**config.mk**
```make
export PLATFORM = ihp-sg13g2
export DESIGN_NAME = pipeline_interlock_flat
export DESIGN_NICKNAME = d
export VERILOG_FILES = /design/src/rtl/pipeline_interlock_if.sv /design/src/rtl/pipeline_interlock.sv /design/src/flat_wrapper.sv
export SDC_FILE = /design/constraint.sdc
export NUM_CORES = 1
export LEC_CHECK = 0
export ABC_AREA = 0
export BUFFER_PORTS_ARGS = -buffer_cell sg13g2_buf_4
export CORE_MARGIN = 20
export CORE_UTILIZATION = 49
export CTS_CLUSTER_DIAMETER = 100
export CTS_CLUSTER_SIZE = 6
export DETAILED_ROUTE_END_ITERATION = 6
export GPL_TIMING_DRIVEN = 1
export PLACE_DENSITY = 0.75
export SYNTH_ARGS = -nofsm -noshare
export SYNTH_HDL_FRONTEND = slang
export SYNTH_SLANG_ARGS = --single-unit
```
**constraint.sdc**
```tcl
create_clock -name clk -period 1.8 [get_ports clk]
set_input_delay 0.09 -clock clk [delete_from_list [all_inputs] [get_ports clk]]
set_output_delay 0.09 -clock clk [all_outputs]
set_load 0.02 [all_outputs]
```
**src/rtl/pipeline_interlock_if.sv**
```systemverilog
// pipeline_interlock_if: hazard-unit handshake bundle between the pipeline stages and the interlock.
interface pipeline_interlock_if #(
   parameter int REG_AW = 3,
   parameter int CNT_W  = 16
);
   logic [REG_AW-1:0] id_rs, id_rt, id_rd, ex_rd, wb_long_rd;
   logic id_rs_used, id_rt_used, id_issue_long;
   logic ex_memread, ex_branch_taken, mem_req, mem_ready, wb_long_valid, cnt_clear;
   logic pc_write, if_id_write, id_ex_bubble, if_id_flush, id_ex_flush, ex_mem_write;
   logic [CNT_W-1:0] stall_count;

   modport master (
      output id_rs, id_rt, id_rd, id_rs_used, id_rt_used, id_issue_long,
             ex_memread, ex_rd, ex_branch_taken, mem_req, mem_ready,
             wb_long_valid, wb_long_rd, cnt_clear,
      input  pc_write, if_id_write, id_ex_bubble, if_id_flush, id_ex_flush,
             ex_mem_write, stall_count
   );

   modport slave (
      input  id_rs, id_rt, id_rd, id_rs_used, id_rt_used, id_issue_long,
             ex_memread, ex_rd, ex_branch_taken, mem_req, mem_ready,
             wb_long_valid, wb_long_rd, cnt_clear,
      output pc_write, if_id_write, id_ex_bubble, if_id_flush, id_ex_flush,
             ex_mem_write, stall_count
   );
endinterface

```
**src/rtl/pipeline_interlock.sv**
```systemverilog
// pipeline_interlock: load-use/scoreboard stall, memory freeze, branch flush and stall counter.
module pipeline_interlock #(
   parameter int REG_AW   = 3,
   parameter int ZERO_REG = 1,
   parameter int CNT_W    = 16
) (
   input logic clk,
   input logic reset,
   pipeline_interlock_if.slave p
);
   localparam int NREG = 2**REG_AW;

   logic [NREG-1:0]  busy, busy_nxt;
   logic [CNT_W-1:0] cnt;
   logic load_use, sb_haz, haz, freeze, flush, stall, set_ok;

   function automatic logic match(input logic [REG_AW-1:0] a, input logic [REG_AW-1:0] b);
      return (a == b) && !((ZERO_REG != 0) && (a == '0));
   endfunction

   assign load_use = p.ex_memread && ((p.id_rs_used && match(p.ex_rd, p.id_rs)) ||
                                      (p.id_rt_used && match(p.ex_rd, p.id_rt)));
   assign sb_haz   = (p.id_rs_used && busy[p.id_rs]) || (p.id_rt_used && busy[p.id_rt]) ||
                     (p.id_issue_long && busy[p.id_rd]);
   assign haz      = load_use || sb_haz;
   assign freeze   = p.mem_req && !p.mem_ready;
   assign flush    = !reset && !freeze && p.ex_branch_taken;
   assign stall    = !reset && !freeze && !p.ex_branch_taken && haz;

   assign p.pc_write     = !(stall || (!reset && freeze));
   assign p.if_id_write  = p.pc_write;
   assign p.ex_mem_write = reset || !freeze;
   assign p.id_ex_bubble = stall;
   assign p.if_id_flush  = flush;
   assign p.id_ex_flush  = flush;
   assign p.stall_count  = cnt;

   assign set_ok = p.id_issue_long && !freeze && !p.ex_branch_taken && !haz &&
                   !((ZERO_REG != 0) && (p.id_rd == '0));

   // Set is applied after clear so a same-register collision leaves the entry busy.
   always_comb begin
      busy_nxt = busy;
      if (p.wb_long_valid) busy_nxt[p.wb_long_rd] = 1'b0;
      if (set_ok) busy_nxt[p.id_rd] = 1'b1;
   end

   always_ff @(posedge clk) begin
      if (reset) begin
         busy <= '0;
         cnt  <= '0;
      end else begin
         busy <= busy_nxt;
         if (p.cnt_clear) cnt <= '0;
         else if ((freeze || stall) && cnt != '1) cnt <= cnt + 1'b1;
      end
   end
endmodule

```
**src/flat_wrapper.sv**
```systemverilog
// flat-port wrapper written by rule: the top's interface ports become plain ports
module pipeline_interlock_flat 
#(
   parameter int REG_AW   = 3,
   parameter int ZERO_REG = 1,
   parameter int CNT_W    = 16
)
  (clk, reset, p_id_rs, p_id_rt, p_id_rd, p_id_rs_used, p_id_rt_used, p_id_issue_long, p_ex_memread, p_ex_rd, p_ex_branch_taken, p_mem_req, p_mem_ready, p_wb_long_valid, p_wb_long_rd, p_cnt_clear, p_pc_write, p_if_id_write, p_id_ex_bubble, p_if_id_flush, p_id_ex_flush, p_ex_mem_write, p_stall_count);
  pipeline_interlock_if #(.REG_AW(REG_AW), .CNT_W(CNT_W)) p_i ();
  input logic clk;
  input logic reset;
  input wire logic [$bits(p_i.id_rs)-1:0] p_id_rs;
  input wire logic [$bits(p_i.id_rt)-1:0] p_id_rt;
  input wire logic [$bits(p_i.id_rd)-1:0] p_id_rd;
  input wire logic [$bits(p_i.id_rs_used)-1:0] p_id_rs_used;
  input wire logic [$bits(p_i.id_rt_used)-1:0] p_id_rt_used;
  input wire logic [$bits(p_i.id_issue_long)-1:0] p_id_issue_long;
  input wire logic [$bits(p_i.ex_memread)-1:0] p_ex_memread;
  input wire logic [$bits(p_i.ex_rd)-1:0] p_ex_rd;
  input wire logic [$bits(p_i.ex_branch_taken)-1:0] p_ex_branch_taken;
  input wire logic [$bits(p_i.mem_req)-1:0] p_mem_req;
  input wire logic [$bits(p_i.mem_ready)-1:0] p_mem_ready;
  input wire logic [$bits(p_i.wb_long_valid)-1:0] p_wb_long_valid;
  input wire logic [$bits(p_i.wb_long_rd)-1:0] p_wb_long_rd;
  input wire logic [$bits(p_i.cnt_clear)-1:0] p_cnt_clear;
  output wire logic [$bits(p_i.pc_write)-1:0] p_pc_write;
  output wire logic [$bits(p_i.if_id_write)-1:0] p_if_id_write;
  output wire logic [$bits(p_i.id_ex_bubble)-1:0] p_id_ex_bubble;
  output wire logic [$bits(p_i.if_id_flush)-1:0] p_if_id_flush;
  output wire logic [$bits(p_i.id_ex_flush)-1:0] p_id_ex_flush;
  output wire logic [$bits(p_i.ex_mem_write)-1:0] p_ex_mem_write;
  output wire logic [$bits(p_i.stall_count)-1:0] p_stall_count;
  assign p_i.id_rs = p_id_rs;
  assign p_i.id_rt = p_id_rt;
  assign p_i.id_rd = p_id_rd;
  assign p_i.id_rs_used = p_id_rs_used;
  assign p_i.id_rt_used = p_id_rt_used;
  assign p_i.id_issue_long = p_id_issue_long;
  assign p_i.ex_memread = p_ex_memread;
  assign p_i.ex_rd = p_ex_rd;
  assign p_i.ex_branch_taken = p_ex_branch_taken;
  assign p_i.mem_req = p_mem_req;
  assign p_i.mem_ready = p_mem_ready;
  assign p_i.wb_long_valid = p_wb_long_valid;
  assign p_i.wb_long_rd = p_wb_long_rd;
  assign p_i.cnt_clear = p_cnt_clear;
  assign p_pc_write = p_i.pc_write;
  assign p_if_id_write = p_i.if_id_write;
  assign p_id_ex_bubble = p_i.id_ex_bubble;
  assign p_if_id_flush = p_i.if_id_flush;
  assign p_id_ex_flush = p_i.id_ex_flush;
  assign p_ex_mem_write = p_i.ex_mem_write;
  assign p_stall_count = p_i.stall_count;
  pipeline_interlock #(.REG_AW(REG_AW), .ZERO_REG(ZERO_REG), .CNT_W(CNT_W)) u_core (.clk(clk), .reset(reset), .p(p_i));
endmodule
```
==> results of run 1 <==
[per-stage QoR]
step / instances / setup WS [ns] / instance area, um2
after global placement: 262 / 0.269 / 3760
after CTS: 267 / 0.165 / 3830
final: 267 / 0.141 / 3830
after detailed placement: 262 / 0.172 / 3760
after global routing: 267 / 0.0136 / 3830
after floorplan: 218 / 0.420 / 3120
[logic make-up after synthesis]
family | after synthesis | share of synthesized area
buf+inv | 24 | 0.0589
flops | 24 | 0.398
other cells | 1 | 0.00246
xor+xnor | 8 | 0.0393
compound gates | 45 | 0.146
simple gates | 82 | 0.274
mux | 11 | 0.0810
[layout make-up]
| type | count | area share |
|---|---|---|
| Inverter | 14 | 0.0199 |
| Multi-Input combinational cell | 146 | 0.417 |
| Sequential cell | 24 | 0.307 |
| Clock buffer | 5 | 0.0189 |
| Timing Repair Buffer | 54 | 0.191 |
| Tie cell | 24 | 0.0455 |
[layout by cell type (no fill, tap or decap), drive strengths merged]
master   n
a21o     1
a21oi   19
a221oi   2
a22oi    5
and2     6
and3     1
and4     3
buf     59
dfrbpq  24
inv     14
mux2     9
mux4     2
nand2    6
nand2b   8
nand3    7
nand4   11
nor2    10
nor2b    5
nor3    10
nor4     2
o21ai   18
or2      2
or3     10
or4      1
tiehi   24
xnor2    8
[worst paths after layout]
path	slack [ns]	cells past startpoint	endpoint
worst min-delay path	0.06	2	u_core.busy[1]
worst max-delay path	0.14	8	u_core.p.stall_count[4]
worst max register to register	0.14	8	u_core.p.stall_count[4]
worst min register to register	0.32	2	u_core.busy[0]
[where the power goes]
part / switching [uW] / internal (uW)
sequential: 2.68 / 723
combinational: 63.9 / 64.8
clock: 113 / 103
[sequential cells by signal (all words and copies together), names as in the netlist]
signal	count
u_core.p.stall_count	16
u_core.busy	8
[per-layer routing]
metal   part of all wire  vias up  global-route usage  wire length [um]
Metal1                 -      840                   -                 -
Metal4             0.016        0                   0                97
Metal3              0.48       12               0.101              2860
Metal5                 0        -                   0                 0
Metal2              0.51      663               0.142              3030
==> summary.txt, run 1 <==
Run status
  • Status: completed

STA
  • Pins over their fanout limit: 0
  • Setup Viol. Count Final: 0
  • Worst-margin pin slew: approximately 0.33 ns
  • RSZ-0062 raised after global routing: no
  • Min Clock Period, post-route: about 1.7 ns
  • Setup TNS: 0 ns
  • Pins over their slew limit: 0
  • Setup Skew: roughly 0.0051 ns
  • Fin crit share: 0.922
  • Slew HR: 0.867
  • Hold Fails Final Rpt: 0
  • Max Clock Freq: 0.603 GHz
  • Worst hold slack: between 0.05 and 0.06 ns

Job
  • Max-cap violations: 0

Clock tree
  • Num CTS Buffers: 5
  • Clock buffer depth: 2
  • Post-cts hold buffer count: 0
  • Clock transition at path regs: roughly 0.05 ns
  • CTS H-tree lvls: 2
  • Latest clock arrival within the worst-skew pair: 0.19 ns
  • Post-CTS setup buffers: 0
  • Post-CTS Resized: 0
  • CTS tree: built
  • Root Driver: buf_4
  • Clk sink count: 24

Hold path
  • Hold Path Class: input pin to flip-flop
  • Worst Hold Launch: reset

Setup path
  • WP buf/inv: 1
  • Critical Path RT: between 1.5 and 2 ns
  • Largest delay contributor family on the critical path: simple AND/OR/NAND/NOR gates
  • CP Class: flip-flop to flip-flop
  • CP max stage cell: nand4_1
  • Cell Chain, Critical Path: nand4_1 -> nor3_1 -> nand2b_1 -> and2_1 -> a22oi_1 -> buf_1 -> or3_1 -> a21oi_1
  • Crit path arrival time: ~1.7 ns
  • Reg-to-reg startpoint: u_core.p.stall_count[9]
  • Type of origin of the critical path: flip-flop
  • Critical Path End Type: flip-flop
  • Worst-path fanout max: 8
  • Critical Path Source: u_core.p.stall_count[9]
  • CP peak stage delay: about 0.26 ns

Die
  • Initial Util: 0.533
  • Tapcell count: 0
  • Die area: between 0.01 and 0.015 mm2
  • I/O pins: 48
  • Core Area: between 0.005 and 0.006 mm2
  • Row count: 19
  • Die W: 118 um
  • Die Ht: around 120 um

Finish
  • FF+latch area: about 0.0012 mm2
  • # nets final: between 200 and 300
  • Area occupied by multi-input gates: 0.00160 mm2
  • Post-layout util: 0.690
  • Fillers: between 200 and 300
  • Antenna cells: 0
  • Share of layout cells above drive strength 1: 0.199
  • Layout area overhead: 29.6%

Global route
  • Largest net degree at the start of global routing: 9
  • Initial antenna violation count: 0
  • First-pass GRT wire length: roughly 9.2 mm
  • Vias in the first global route: between 1.5k and 2k
  • Total grt overflow: 0
  • Total GRT Usage: 0.0596

Detailed routing
  • DRT Pass-1 Iters: 4
  • Antenna-violating nets left: 0
  • Drt initial violations: 50
  • Via density: roughly 5.7
  • DRC: 0
  • Wire length per cell: between 20 and 25 um
  • Via count: around 1.5k
  • Final wirelength: 5.99 mm

Synthesis
  • Sequential area share after synthesis: 0.398
  • Syn. warnings: 1
  • Prevailing post-synth register cell: dfrbpq_1
  • Commonest cells in the netlist: 24 x dfrbpq_1, 19 x a21oi_1, 18 x o21ai_1
  • Syn avg cell area: around 15 um2
  • Cell taking the most area after synthesis: dfrbpq_1
  • Cells after Synth: around 200
  • Most frequent cell after synthesis: dfrbpq_1
  • Largest cells by area after synthesis: dfrbpq_1 40%, a21oi_1 5.8%, mux2_1 5.5%
  • Cell variety after synth: 30
  • Yosys reg bits: 24
  • Post-synth top area share: 0.398
  • Post-Syn Area: 0.00296 mm2

Placement
  • Port Buf Inserts: 47
  • Placer Congestion: roughly 0.53
  • Final HPWL DP: 4.98 mm

Power and ir drop
  • Design Power: around 1100 uW
  • LEAKAGE: ~0.13 uW
  • Power Dens Cells: between 200 and 300 mW/mm2
  • VDD IR max: about 3.3 mV
No activity file was read; power rests on OpenSTA's default activity.
==> run 2, diff against run 1 <==
RECOVER_POWER = 50   (was unset)
==> run 2 against run 1 <==
Against the previous run: maximum frequency rose by 0.33%; clock skew barely moved; worst hold slack better by 0.0016 ns; non-clock buffer count unchanged; largest cell class unchanged.
==> summary.txt, run 2 (synthesis gave the netlist of run 1 again) <==
Run status
  • Status: completed

Finish
  • Antenna cells: 0 (unchanged)
  • # nets final: 295 (unchanged)
  • Most common cell after layout, fill and taps aside: buf_4
  • Fillers: 296 (+5.0%)
  • Most frequent cells in the layout: 32 x buf_4, 27 x buf_1, 24 x dfrbpq_1, 24 x tiehi, 19 x a21oi_1
  • Share of layout cells above drive strength 1: 0.124 (-0.0749)
  • Layout area overhead: 24.7%
  • Largest register FFs: 16 (unchanged)

STA
  • Max Clock Freq: 0.605 GHz (+0.33%)
  • Worst-margin pin slew: 0.333 ns (+0.0000601 ns)
  • Setup Skew: 0.00482 ns (-0.000249 ns)
  • Min Clock Period, post-route: 1.65 ns (-0.00548 ns)
  • Worst hold slack: 0.0600 ns (+0.00161 ns)
  • Pins over their slew limit: 0 (unchanged)
  • Pins over their fanout limit: 0 (unchanged)
  • RSZ-0062 raised after global routing: no
  • Setup TNS: 0 ns (unchanged)
  • Hold Fails Final Rpt: 0 (unchanged)
  • Setup Viol. Count Final: 0 (unchanged)
  • Fin crit share: 0.919 (-0.00304)
  • Slew HR: 0.867 (about the same)

Global route
  • Total GRT Usage: 0.0596 (unchanged)
  • Largest net degree at the start of global routing: 9 (unchanged)
  • Initial antenna violation count: 0 (unchanged)
  • GR Layer Usage Metal2: 0.142 (unchanged)
  • First-pass GRT wire length: 9.20 mm (unchanged)
  • Total grt overflow: 0 (unchanged)
  • Most used routing layer: Metal2
  • GR Util Metal4: 0 (unchanged)
  • Metal3 usage: 0.101 (unchanged)
  • Vias in the first global route: 1521 (unchanged)

Detailed routing
  • Routed length on Metal4: 83 um (-14%)
  • Via count: 1517 (+0.13%)
  • Final wirelength: 6.01 mm (+0.28%)
  • Drt initial violations: 44 (-12%)
  • Wire length per cell: 22.5 um (+0.28%)
  • Antenna-violating nets left: 0 (unchanged)
  • DRT Pass-1 Iters: 4 (unchanged)
  • Routed wl Metal3: 2.87 mm (+0.31%)
  • WL Metal2: 3.05 mm (+0.73%)
  • Via density: 5.68 (+0.13%)
  • DRC: 0 (unchanged)

Power and ir drop
  • VDD IR max: 3.25 mV (about the same)
  • LEAKAGE: 0.131 uW (+3.0%)
  • Design Power: 1070 uW (-0.36%)
  • Power Dens Cells: 289 mW/mm2 (+3.6%)

Setup path
  • CP Class: flip-flop to flip-flop
  • Crit path arrival time: 1.72 ns (about the same)
  • Cell count of the worst reg-to-reg path: 8 (unchanged)
  • Worst-path fanout max: 8 (unchanged)
  • Type of origin of the critical path: flip-flop
  • Critical Path End Type: flip-flop
  • Critical Path RT: 1.87 ns (about the same)

Clock tree
  • Root Driver: buf_4
  • Clock transition at path regs: 0.05 ns (about the same)
  • Post-CTS Resized: 0 (unchanged)
  • Post-CTS setup buffers: 0 (unchanged)
  • CTS H-tree lvls: 2 (unchanged)
  • Num CTS Buffers: 5 (unchanged)
  • CTS tree: built
  • Clk sink count: 24 (unchanged)
  • Clock buffer depth: 2 (unchanged)
  • Post-cts hold buffer count: 0 (unchanged)
  • Latest clock arrival within the worst-skew pair: 0.19 ns (about the same)

Die
  • I/O pins: 48 (unchanged)
  • Tapcell count: 0 (unchanged)
  • Die W: 118 um (unchanged)
  • Die area: 0.0138 mm2 (unchanged)
  • Initial Util: 0.533 (unchanged)
  • Die Ht: 118 um (unchanged)
  • Row count: 19 (unchanged)
  • Core Area: 0.00555 mm2 (unchanged)

Hold path
  • Hold Path Class: input pin to flip-flop
  • Worst Hold Depth: 2 (unchanged)

Placement
  • Port Buf Inserts: 47 (unchanged)
  • Final HPWL DP: 4.98 mm (unchanged)
  • Placer Congestion: 0.529 (unchanged)

Job
  • Max-cap violations: 0 (unchanged)
==> run 2: cell count changes in the layout (fill, tap and decap cells not counted) <==
cell and change:
buf_1 +20, buf_4 -20
==> run 2: critical path: stages, from the launching register on <==
cell and delay, ns:
dfrbpq_1 0.24, nand4_1 0.26, nor3_1 0.22, nand2b_1 0.17, and2_1 0.11, a22oi_1 0.17
buf_1 0.19, or3_1 0.11, a21oi_1 0.05
==> run 2: worst paths after layout <==
check	start	to	slack, ns
worst min register to register	u_core.busy[0]	u_core.busy[0]	0.32
worst max register to register	u_core.p.stall_count[9]	u_core.p.stall_count[4]	0.15
worst min-delay path	reset	u_core.busy[1]	0.06
worst max-delay path	u_core.p.stall_count[9]	u_core.p.stall_count[4]	0.15
==> run 2: per-stage QoR <==
stage / cell area [um2] / utilization / std cells / setup slack (ns)
global placement: 3760 / 0.677 / 262 / 0.269
detailed placement: 3760 / 0.677 / 262 / 0.172
floorplan: 3120 / - / 218 / 0.420
global route: 3690 / 0.664 / 267 / 0.0189
CTS: 3830 / 0.690 / 267 / 0.165
finish: 3690 / 0.664 / 267 / 0.146
==> run 2: routing by layer <==
layer   share of wire  vias up
Metal5              0        -
Metal4          0.014        0
Metal1              -      841
Metal3           0.48       11
Metal2           0.51      665
==> run 2: area by class of cell <==
| class | instances | area, um2 | area share |
|---|---|---|---|
| Sequential cell | 24 | 1180 | 0.319 |
| Multi-Input combinational cell | 146 | 1600 | 0.434 |
| Timing Repair Buffer | 54 | 588 | 0.160 |
| Tie cell | 24 | 174 | 0.0473 |
| Clock buffer | 5 | 72.6 | 0.0197 |
| Inverter | 14 | 76.2 | 0.0207 |
==> run 2: report_power, final <==
part	switching, uW	internal, uW
clock	112	103
combinational	63.8	61.6
sequential	2.55	723
total	179	888
==> run 3, diff against run 2 <==
CORE_MARGIN = unset   (was 20)
==> run 3 against run 2 <==
Against the previous run: critical path depth unchanged; worst hold slack improved by 0.057 ns; power barely moved; via count is 1.5% higher; highest routed layer unchanged.
==> summary.txt, run 3 (synthesis gave the netlist of run 1 again) <==
Die
  • Die area: 0.0127 mm2 (-8.3%)
  • Die W: 113 um (-4.2%)
  • I/O pins: 48 (unchanged)
  • Initial Util: 0.506 (-0.0266)
  • Die Ht: 113 um (-4.2%)
  • Tapcell count: 0 (unchanged)
  • Core Area: 0.00584 mm2 (+5.3%)
  • Row count: 20 (+1)

Hold path
  • Hold Path Class: input pin to flip-flop

STA
  • Max Clock Freq: 0.622 GHz (+2.8%)
  • Setup Viol. Count Final: 0 (unchanged)
  • Min Clock Period, post-route: 1.61 ns (-0.0450 ns)
  • Worst hold slack: 0.117 ns (+0.0567 ns)
  • Fin crit share: 0.894 (-0.0250)
  • Setup TNS: 0 ns (unchanged)
  • Pins over their fanout limit: 0 (unchanged)
  • RSZ-0062 raised after global routing: no
  • Pins over their slew limit: 0 (unchanged)
  • Slew HR: 0.868 (about the same)
  • Hold Fails Final Rpt: 0 (unchanged)
  • Setup Skew: 0.00549 ns (+0.000678 ns)
  • Worst-margin pin slew: 0.332 ns (-0.000761 ns)

Clock tree
  • Post-cts hold buffer count: 0 (unchanged)
  • Clk sink count: 24 (unchanged)
  • Root Driver: buf_4
  • Clock transition at path regs: 0.05 ns (about the same)
  • Latest clock arrival within the worst-skew pair: 0.19 ns (about the same)
  • CTS H-tree lvls: 2 (unchanged)
  • Post-CTS setup buffers: 0 (unchanged)
  • Post-CTS Resized: 0 (unchanged)
  • Num CTS Buffers: 5 (unchanged)
  • Clock buffer depth: 2 (unchanged)
  • CTS tree: built

Finish
  • Most common cell after layout, fill and taps aside: buf_4
  • Fillers: 345 (+17%)
  • FF+latch area: 0.00118 mm2 (unchanged)
  • Layout area overhead: 24.9%
  • # nets final: 296 (+0.34%)
  • Area occupied by multi-input gates: 0.00160 mm2 (unchanged)
  • Most frequent cells in the layout: 32 x buf_4, 28 x buf_1, 24 x dfrbpq_1, 24 x tiehi, 19 x a21oi_1
  • Share of layout cells above drive strength 1: 0.123 (-0.000461)
  • Largest register FFs: 16 (unchanged)
  • Antenna cells: 0 (unchanged)
  • Post-layout util: 0.632 (-0.0320)

Global route
  • Largest net degree at the start of global routing: 9 (unchanged)
  • GR Util Metal4: 0 (unchanged)
  • Vias in the first global route: 1630 (+7.2%)
  • Total GRT Usage: 0.0655 (+0.00582)
  • Most used routing layer: Metal2
  • First-pass GRT wire length: 9.35 mm (+1.6%)
  • Initial antenna violation count: 0 (unchanged)
  • Metal3 usage: 0.109 (+0.00749)
  • GR Layer Usage Metal2: 0.159 (+0.0168)
  • Total grt overflow: 0 (unchanged)

Detailed routing
  • Via count: 1539 (+1.5%)
  • Drt initial violations: 56 (+27%)
  • DRT Pass-1 Iters: 4 (unchanged)
  • Wire length per cell: 21.4 um (-4.7%)
  • Antenna-violating nets left: 0 (unchanged)
  • Final wirelength: 5.75 mm (-4.3%)
  • Via density: 5.74 (+1.1%)
  • DRC: 0 (unchanged)

Power and ir drop
  • VDD IR max: 2.41 mV (-26%)
  • LEAKAGE: 0.145 uW (+11%)
  • Design Power: 1070 uW (about the same)
  • Power Dens Cells: 289 mW/mm2 (about the same)

Job
  • Max-cap violations: 0 (unchanged)

Setup path
  • CP max stage cell: dfrbpq_1
  • CP Class: flip-flop to flip-flop
  • CP peak stage delay: 0.24 ns (-0.02 ns)
  • Cell Chain, Critical Path: and4_1 -> nand4_1 -> nand2b_1 -> and2_1 -> a22oi_1 -> buf_1 -> or3_1 -> a21oi_1
  • Worst-path fanout max: 8 (unchanged)
  • Critical Path RT: 1.87 ns (about the same)
  • Crit path arrival time: 1.68 ns (-0.04 ns)
  • Critical Path End Type: flip-flop
  • Type of origin of the critical path: flip-flop

Placement
  • Port Buf Inserts: 47 (unchanged)
  • Placer Congestion: 0.524 (-0.81%)
  • Final HPWL DP: 4.74 mm (-4.8%)

Run status
  • Status: completed
==> run 3: cell types whose count changed in the layout (fill, tap and decap cells not counted), sizes merged <==
cell  delta
buf      +1
==> run 3: per-stage QoR <==
stage	worst slack [ns]	std cells	instance area, um2
2_1_floorplan	0.420	218	3120
3_3_place_gp	0.267	263	3760
3_5_place_dp	0.213	263	3760
4_1_cts	0.200	268	3840
5_1_grt	0.0206	268	3690
6_report	0.191	268	3690
==> run 3: layout make-up <==
cell class              count  share of cell area
flip-flops and latches     24               0.318
clock buffers               5              0.0197
multi-input cells         146               0.433
repair buffers             55               0.161
inverters                  14              0.0206
tie cells                  24              0.0472
==> run 3: worst paths after layout <==
kind | from | end | slack (ns) | depth (start not counted)
max | u_core.p.stall_count[1] | u_core.p.stall_count[3] | 0.19 | 8
min | p_id_rd[2] | u_core.busy[6] | 0.12 | 3
max reg2reg | u_core.p.stall_count[1] | u_core.p.stall_count[3] | 0.19 | 8
min reg2reg | u_core.busy[0] | u_core.busy[0] | 0.32 | 2
==> run 3: critical path, delay by kind of cell, from the launching register on <==
kind / cells / cell delay (ns)
AO/OA/AOI/OAI: 2 / 0.20
flip-flops: 1 / 0.24
buffers and inverters: 1 / 0.19
AND/OR/NAND/NOR: 5 / 0.85
==> run 3: routing by layer <==
| metal | up-vias | routed length, um |
|---|---|---|
| Metal5 | - | 0 |
| Metal4 | 0 | 56 |
| Metal3 | 20 | 2670 |
| Metal2 | 674 | 3020 |
| Metal1 | 845 | - |
==> run 3: where the power goes <==
group | internal, uW | total (uW) | switching, uW
logic | 61.6 | 125 | 63.3
clock network | 103 | 216 | 114
registers | 724 | 726 | 2.60
total | 888 | 1070 | 180
